[src/rtl/baccarat_pkg.sv]
// Shared types and helpers for the baccarat round logic.
//   state_t      : round controller state encoding
//   card_value() : maps a raw card rank (0-15) to its baccarat point value
//   SCORE_W / CARD_W and default rule thresholds
package baccarat_pkg;

    localparam int SCORE_W = 4;
    localparam int CARD_W  = 4;

    localparam int NATURAL_MIN_DEF     = 8;
    localparam int PLAYER_DRAW_MAX_DEF = 5;
    localparam int BANKER_DRAW_MAX_DEF = 5;

    typedef enum logic [3:0] {
        W_P1, W_D1, W_P2, W_D2, W_P3, W_D3,
        L_P1, L_D1, L_P2, L_D2, L_P3, L_D3,
        CHK, CHK3, RES, DONE
    } state_t;

    // Tens and face cards (ranks 10-15) count as zero.
    function automatic logic [SCORE_W-1:0] card_value(input logic [CARD_W-1:0] rank);
        return (rank >= CARD_W'(10)) ? '0 : SCORE_W'(rank);
    endfunction

endpackage

[src/rtl/banker_draw_rule.sv]
// Banker third-card decision once the player has drawn.
// Ports:
//   dscore : banker two-card score
//   pvalue : point value of the player's third card
//   draw   : 1 = banker takes a third card
module banker_draw_rule
    import baccarat_pkg::*;
(
    input  logic [SCORE_W-1:0] dscore,
    input  logic [SCORE_W-1:0] pvalue,
    output logic               draw
);

    always_comb begin
        draw = 1'b0;
        case (dscore)
            4'd0, 4'd1, 4'd2: draw = 1'b1;
            4'd3:             draw = (pvalue != 4'd8);
            4'd4:             draw = (pvalue >= 4'd2) && (pvalue <= 4'd7);
            4'd5:             draw = (pvalue >= 4'd4) && (pvalue <= 4'd7);
            4'd6:             draw = (pvalue >= 4'd6) && (pvalue <= 4'd7);
            default:          draw = 1'b0;
        endcase
    end

endmodule

[src/rtl/deal_sequencer.sv]
// Baccarat round controller: steps the card-load strobes on deal requests,
// applies natural / third-card rules and drives the win lights.
// Ports:
//   slow_clock, resetb         : clock (rising edge), async active-low reset
//   deal_req                   : level-sampled deal-step request
//   pscore, dscore             : hand scores from the scorehand blocks
//   pcard3                     : raw rank of the player third card
//   load_pcard1..3/dcard1..3   : one-cycle card register load strobes
//   player_win_light/dealer_.. : result lights (both on a tie)
//   done                       : round complete, held until reset
//
// state | meaning
// W_xx  | waiting for deal_req to load card xx
// L_xx  | load strobe for card xx is high this cycle
// CHK   | two-card scores settled: natural / player draw / banker draw
// CHK3  | player third card loaded: banker rule on dscore and card value
// RES   | final scores settled: set lights
// DONE  | round over, hold lights, ignore deal_req
module deal_sequencer
    import baccarat_pkg::*;
#(
    parameter int NATURAL_MIN     = NATURAL_MIN_DEF,
    parameter int PLAYER_DRAW_MAX = PLAYER_DRAW_MAX_DEF,
    parameter int BANKER_DRAW_MAX = BANKER_DRAW_MAX_DEF
) (
    input  logic               slow_clock,
    input  logic               resetb,
    input  logic               deal_req,
    input  logic [SCORE_W-1:0] pscore,
    input  logic [SCORE_W-1:0] dscore,
    input  logic [CARD_W-1:0]  pcard3,
    output logic               load_pcard1,
    output logic               load_pcard2,
    output logic               load_pcard3,
    output logic               load_dcard1,
    output logic               load_dcard2,
    output logic               load_dcard3,
    output logic               player_win_light,
    output logic               dealer_win_light,
    output logic               done
);

    localparam logic [SCORE_W-1:0] NAT_MIN  = SCORE_W'(NATURAL_MIN);
    localparam logic [SCORE_W-1:0] P_MAX    = SCORE_W'(PLAYER_DRAW_MAX);
    localparam logic [SCORE_W-1:0] B_MAX    = SCORE_W'(BANKER_DRAW_MAX);

    state_t state;
    logic   banker_draw;

    banker_draw_rule u_banker_draw_rule (
        .dscore (dscore),
        .pvalue (card_value(pcard3)),
        .draw   (banker_draw)
    );

    always_ff @(posedge slow_clock or negedge resetb) begin
        if (!resetb) begin
            state            <= W_P1;
            load_pcard1      <= 1'b0;
            load_pcard2      <= 1'b0;
            load_pcard3      <= 1'b0;
            load_dcard1      <= 1'b0;
            load_dcard2      <= 1'b0;
            load_dcard3      <= 1'b0;
            player_win_light <= 1'b0;
            dealer_win_light <= 1'b0;
            done             <= 1'b0;
        end else begin
            // Strobes last exactly one cycle; only the W->L transition raises one.
            load_pcard1 <= 1'b0;
            load_pcard2 <= 1'b0;
            load_pcard3 <= 1'b0;
            load_dcard1 <= 1'b0;
            load_dcard2 <= 1'b0;
            load_dcard3 <= 1'b0;
            case (state)
                W_P1: if (deal_req) begin state <= L_P1; load_pcard1 <= 1'b1; end
                W_D1: if (deal_req) begin state <= L_D1; load_dcard1 <= 1'b1; end
                W_P2: if (deal_req) begin state <= L_P2; load_pcard2 <= 1'b1; end
                W_D2: if (deal_req) begin state <= L_D2; load_dcard2 <= 1'b1; end
                W_P3: if (deal_req) begin state <= L_P3; load_pcard3 <= 1'b1; end
                W_D3: if (deal_req) begin state <= L_D3; load_dcard3 <= 1'b1; end
                L_P1: state <= W_D1;
                L_D1: state <= W_P2;
                L_P2: state <= W_D2;
                L_D2: state <= CHK;
                L_P3: state <= CHK3;
                L_D3: state <= RES;
                CHK: begin
                    if (pscore >= NAT_MIN || dscore >= NAT_MIN)
                        state <= RES;
                    else if (pscore <= P_MAX)
                        state <= W_P3;
                    else if (dscore <= B_MAX)
                        state <= W_D3;
                    else
                        state <= RES;
                end
                CHK3: state <= banker_draw ? W_D3 : RES;
                RES: begin
                    player_win_light <= (pscore >= dscore);
                    dealer_win_light <= (dscore >= pscore);
                    done             <= 1'b1;
                    state            <= DONE;
                end
                DONE:    state <= DONE;
                default: state <= W_P1;
            endcase
        end
    end

endmodule

[config.mk]
export PLATFORM = asap7
export DESIGN_NAME = deal_sequencer
export DESIGN_NICKNAME = d
export VERILOG_FILES = /design/src/rtl/baccarat_pkg.sv /design/src/rtl/banker_draw_rule.sv /design/src/rtl/deal_sequencer.sv
export SDC_FILE = /design/constraint.sdc
export NUM_CORES = 1
export LEC_CHECK = 0
export BUFFER_PORTS_ARGS = -buffer_cell BUFx2_ASAP7_75t_R
export CAP_MARGIN = 5
export CELL_PAD_IN_SITES_DETAIL_PLACEMENT = 0
export CELL_PAD_IN_SITES_GLOBAL_PLACEMENT = 1
export CORE_ASPECT_RATIO = 0.6
export CORE_MARGIN = 1.5
export CORE_UTILIZATION = 41
export CORNER = WC
export DETAILED_ROUTE_END_ITERATION = 8
export PLACE_DENSITY_LB_ADDON = 0.1
export SLEW_MARGIN = 0
export SYNTH_ARGS = -nofsm -noshare
export SYNTH_HDL_FRONTEND = slang
export SYNTH_HIERARCHICAL = 1
export SYNTH_MINIMUM_KEEP_SIZE = 0
export SYNTH_SLANG_ARGS = --single-unit
export TNS_END_PERCENT = 1
[constraint.sdc]
# times in ps, capacitances in fF
create_clock -name slow_clock -period 450 [get_ports slow_clock]
set_input_delay 90 -clock slow_clock [delete_from_list [all_inputs] [get_ports slow_clock]]
set_output_delay 90 -clock slow_clock [all_outputs]
set_load 0.5 [all_outputs]
==> qor.csv, run 1 <==
stage;metric;value;unit
layout;area_delta_synth_final;23.6;%
floorplan;row_count;15;
power;power.leakage;148;nW
yosys;yosys-top-cells-area;DFFASRHQNx1 37%, AO21x1 6.6%, INVx1 5.3%, AND3x1 4.6%, NAND2x1 4.0%;
placed_design;pre_cts_slack;6.35;ps
global_routing;grt_pass1_wl;476;um
cts;clkLatencyLatePin;61;ps
timing;rsz0062_at_grt;no;
yosys;yosys_register_bits;13;
timing;fin_setup_tns;0;ps
critical_path;slowest_stage;DFFASRHQNx1;
floorplan;dieArea;76.4;um2
cts;htreeDepth;1;
yosys;ys_types;31;
run_status;outcome;complete, no violations;
drt;wl_per_cell;1.68;um
placed_design;hpwlAfterDp;232;um
timing;relSlewSlack;0.500;
drt;drt_iter0_drc;33;
timing;slew_violations;0;
drt;m4_length;29;um
floorplan;start_util;0.447;
critical_path;max_stage_delay;157;ps
power;ir_drop;2.01;mV
cts;cts_resized;0;
critical_path;cp-end-kind;flop;
layout;final_area;16.3;um2
yosys;synth_area_leader_cell;DFFASRHQNx1;
drt;dr.pass1.iters;2;
placed_design;routabilityCongestion;0.518;
timing;fmax;2.59;GHz
layout;diodes;0;
layout;final_common_cell;BUFx2;
layout;nets;156;
cts;cts_setup_buffers;0;
yosys;netlist_instances;102;
cts;numCtsBuffers;3;
cts;cts_buffer_depth;2;
critical_path;r2r_slack;64;ps
layout;finish.utilization;0.553;
cts;root_buffer;BUFx2;
global_routing;grt_max_degree;14;
critical_path;critPathArrivalTime;424;ps
yosys;synth_area_per_cell;0.130;um2
floorplan;pin_count;24;
placed_design;placed_area;16.0;um2
layout;layout_common_cells;29 x BUFx2, 16 x INVx1, 13 x DFFASRHQNx1, 13 x TIEHIx1, 10 x AO21x1;
critical_path;crit_chain;INVx5 > NAND2x1 > OR5x1 > AO32x1 > INVx2;
timing;timing.final.crit_share;0.857;
layout;drive_gt1_frac;0.371;
drt;routed_wl;286;um
placed_design;io_buffers;23;
cts;cts_hold_buffers;0;
timing;final-setup-viol-count;0;
timing;hold_violations;0;
drt;dr_total_vias;1098;
hold_path;hold_class;primary input to asynchronous set/reset pin;
critical_path;path_delay_family;flip-flops;
floorplan;die_x;10.3;um
drt;m3_wirelength;120;um
drt;m2_length;121;um
cts;cts_sinks;13;
yosys;ys_seq_area_frac;0.373;
power;p_per_area;8540;mW/mm2
drt;via_per_inst;6.46;
floorplan;fp.coreArea;29.5;um2
run;maxCapViolations;0;
yosys;syn_area;13.2;um2
floorplan;die_h;7.40;um
timing;fin_hold_ws;28.8;ps
critical_path;crit_fanout;8;
cts;cts_tree;done;
yosys;yosysWarningCount;33;
global_routing;grt_pass1_vias;1007;
timing;period_minus_slack;386;ps
critical_path;critical_path_class;flop to flop;
critical_path;worstPathBufferInverterCount;2;
global_routing;grt_usage;0.0488;
drt;drcViolationCount;0;
global_routing;grt-ovfl-total;0;
timing;worst_slack;64.4;ps
yosys;synth_top_area_share;0.373;
cts;clk_pin_slew;38;ps
critical_path;cp.required;488;ps
timing;clock_skew;4.28;ps
drt;drtAntennaViolNets;0;
critical_path;start_kind;flop;
timing;worst_slew_pin_slew;160;ps
-- report_power, final --
part	switching (W)	leakage [nW]	internal, W
logic	0.0000374	114	0.0000375
clock network	0.00000880	3.77	0.00000701
registers	0.0000121	29.7	0.0000364
-- flip-flops by register name (all words and copies together), names as in the netlist --
register          flops
dealer_win_light      1
load_dcard2           1
load_pcard1           1
player_win_light      1
load_dcard1           1
done                  1
load_pcard3           1
load_dcard3           1
state                 4
load_pcard2           1
-- Yosys cell counts --
library cell and n:
DFFASRHQNx1 13, OAI22x1 1, INVx2 4, OR4x1 1, INVx5 1, OR3x1 1, OA21x2 2, AO21x1 10
AND2x2 5, BUFx4 1, AND4x1 4, INVx1 16, OR5x1 1, OR4x2 1, AOI21x1 1, XOR2x2 3
MAJx2 1, AO32x1 1, NOR2x1 5, AND3x1 7, AND5x1 1, BUFx6f 2, TIEHIx1 1, OA222x2 1
INVx3 1, AOI22x1 2, AO22x1 1, OA211x2 4, AOI211x1 2, AO221x1 2, NAND2x1 6
-- path summary, 6_finish.rpt --
check | startpoint | to | cells after the start
max | state[2] | state[1] | 5
min | resetb | load_pcard2 | 1
max reg2reg | state[2] | state[1] | 5
min reg2reg | player_win_light | player_win_light | 1
max in group asynchronous | resetb | load_pcard3 | 1
min in group slow_clock | deal_req | load_pcard3 | 2
-- through the flow --
step                      cells  total power, W
final                       170        0.000139
after global routing        170        0.000146
after CTS                   170        0.000140
after detailed placement    166        0.000124
after global placement      166        0.000123
after floorplan             114        0.000112
-- cells by family (layout without fill, tap and decap cells) --
logic type | count (synthesis) | count (layout) | synth area share
AND/OR/NAND/NOR | 32 | 32 | 0.224
AO/OA/AOI/OAI | 27 | 27 | 0.240
buffers and inverters | 25 | 51 | 0.114
flip-flops | 13 | 13 | 0.373
XOR/XNOR | 3 | 3 | 0.0364
adder cells (fa/ha/maj) | 1 | 1 | 0.00993
other | 1 | 13 | 0.00331
-- layout make-up --
cell class | count | area, um2
Clock buffer | 4 | 0.292
Fill cell | 177 | 13.2
Inverter | 22 | 1.11
Multi-Input combinational cell | 63 | 6.74
Sequential cell | 13 | 4.93
Tap cell | 30 | 0.875
Tie cell | 13 | 0.569
Timing Repair Buffer | 25 | 1.82
-- metal layers --
layer / vias to the layer above / part of all wire / track usage
M1: 415 / - / -
M2: 589 / 0.42 / 0.113
M3: 79 / 0.42 / 0.0906
M4: 15 / 0.10 / 0.0207
M5: 0 / 0.052 / 0.0130
M6: 0 / 0 / 0
M7: - / 0 / 0
No activity file was read; power rests on OpenSTA's default activity.
==> run 2, diff against run 1 <==
Settings changed: CTS_CLUSTER_SIZE set to 8.
Clock period 450 ps to 430 ps, I/O delays scaled along.
==> qor.csv, run 2 (synthesis results as in run 1) <==
stage;metric;value;unit;change
cts;root_buffer;BUFx2;;
power;ir_drop;2.00;mV;-0.19%
global_routing;grt_pass1_vias;1025;;+1.8%
floorplan;die_h;7.40;um;unchanged
floorplan;dieArea;76.4;um2;unchanged
layout;area_delta_synth_final;25.4;%;
layout;finalNonFillerCells;173;;+1.8%
layout;diodes;0;;unchanged
placed_design;dpl.cell_count;169;;+1.8%
global_routing;grt_pass1_wl;470;um;-1.3%
drt;m3_wirelength;115;um;-4.2%
timing;timing.final.crit_share;0.862;;+0.00500
timing;relSlewSlack;0.570;;+0.0698
drt;drt_iter0_drc;48;;+45%
placed_design;hpwlAfterDp;225;um;-3.2%
floorplan;row_count;15;;unchanged
global_routing;grt-ovfl-total;0;;unchanged
drt;drtAntennaViolNets;0;;unchanged
global_routing;grt_max_degree;14;;unchanged
drt;m2_length;105;um;-13%
drt;drcViolationCount;0;;unchanged
timing;clock_skew;6.08;ps;+1.80 ps
run_status;outcome;complete, no violations;;
timing;fmax;2.70;GHz;+4.0%
critical_path;r2r_slack;59;ps;-5 ps
timing;slew_violations;0;;unchanged
floorplan;die_x;10.3;um;unchanged
power;p_per_area;8870;mW/mm2;+3.9%
floorplan;fp.coreArea;29.5;um2;unchanged
cts;cts_setup_buffers;0;;unchanged
power;comb_power_share;0.545;;+0.007
cts;cts_tree;done;;
drt;routed_wl;278;um;-2.8%
cts;cts_sinks;13;;unchanged
placed_design;pre_cts_slack;-7.43;ps;-13.8 ps
power;p_sw;0.0000612;W;+5.0%
layout;final_common_cell;BUFx2;;
power;p_int;0.0000856;W;+5.7%
critical_path;crit_fanout;6;;-2
power;power.leakage;151;nW;+2.3%
layout;layout_common_cells;31 x BUFx2, 16 x INVx1, 13 x DFFASRHQNx1, 13 x TIEHIx1, 10 x AO21x1;;
critical_path;cp.required;471;ps;-17 ps
cts;clkLatencyLatePin;63;ps;+2 ps
critical_path;cp-end-kind;flop;;
cts;htreeDepth;1;;unchanged
drt;dr.pass1.iters;3;;+1
run;maxCapViolations;0;;unchanged
drt;dr_total_vias;1083;;-1.4%
layout;regMostFlops;state;;
power;swShare;0.417;;-0.00176
timing;worst_slew_pin_slew;138;ps;-22.3 ps
cts;clk_pin_slew;41;ps;+3 ps
layout;fillCellCount;183;;+3.4%
global_routing;grt_usage;0.0486;;-0.000185
placed_design;io_buffers;23;;unchanged
critical_path;critical_path_class;flop to flop;;
drt;m4_length;38;um;+31%
timing;fin_hold_ws;20.8;ps;-8.02 ps
critical_path;start_kind;flop;;
layout;nets;159;;+1.9%
drt;via_per_inst;6.26;;-3.1%
drt;wl_per_cell;1.61;um;-4.5%
power;seqPwrFrac;0.339;;-0.009
cts;numCtsBuffers;3;;unchanged
critical_path;critPathArrivalTime;412;ps;-12 ps
timing;final-setup-viol-count;0;;unchanged
floorplan;start_util;0.447;;unchanged
timing;worst_slack;59.4;ps;-5.01 ps
layout;largest_reg_flops;4;;unchanged
timing;hold_violations;0;;unchanged
cts;cts_buffer_depth;2;;unchanged
cts;cts_hold_buffers;0;;unchanged
timing;rsz0062_at_grt;no;;
floorplan;pin_count;24;;unchanged
hold_path;hold_class;primary input to asynchronous set/reset pin;;
cts;cts_resized;0;;unchanged
power;clkPwrFrac;0.116;;+0.003
layout;drive_gt1_frac;0.385;;+0.0132
timing;period_minus_slack;371;ps;-15.0 ps
placed_design;routabilityCongestion;0.518;;about the same
## run 2: stage by stage
step	setup TNS [ps]	total power, W	area (um2)	util
finish	0	0.000147	16.6	0.561
global route	0	0.000153	16.6	0.561
CTS	0	0.000147	16.6	0.561
detailed placement	-10.3	0.000130	16.3	0.551
global placement	-2.56	0.000130	16.3	0.551
floorplan	0	0.000117	13.7	-
## run 2: final cells by class
type	instances	area, um2	share of cell area
flip-flops and latches	13	4.93	0.298
well taps	30	0.875	0.0528
repair buffers	28	2.06	0.124
inverters	22	1.11	0.0669
multi-input cells	63	6.74	0.407
clock buffers	4	0.292	0.0176
tie cells	13	0.569	0.0343
## run 2: metal layers
layer	vias up	part of all wire	global-route usage
M1	421	-	-
M2	556	0.38	0.108
M3	87	0.41	0.0849
M4	19	0.14	0.0279
M5	0	0.068	0.0171
M6	0	0	0
M7	-	0	0
## run 2: path summary, 6_finish.rpt
path / from / to / cells after the start
setup / recovery: state[2] / state[1] / 5
min in group slow_clock: deal_req / load_dcard3 / 2
max in group asynchronous: resetb / player_win_light / 1
hold / removal: resetb / state[2] / 1
hold reg to reg: player_win_light / player_win_light / 1
setup reg to reg: state[2] / state[1] / 5
## run 2: critical path, cell delays in order, from the launching register on
cell	delay, ps
DFFASRHQNx1	146
INVx5	28
NAND2x1	24
OR5x1	80
AO32x1	56
INVx2	13
## run 2: power groups by stage
stage	Clock [W]	Sequential [W]	Combinational [W]
5_1_grt	0.0000179	0.0000507	0.0000848
3_5_place_dp	0	0.0000504	0.0000799
3_3_place_gp	0	0.0000502	0.0000795
4_1_cts	0.0000171	0.0000496	0.0000803
2_1_floorplan	0	0.0000445	0.0000726
6_report	0.0000170	0.0000498	0.0000801
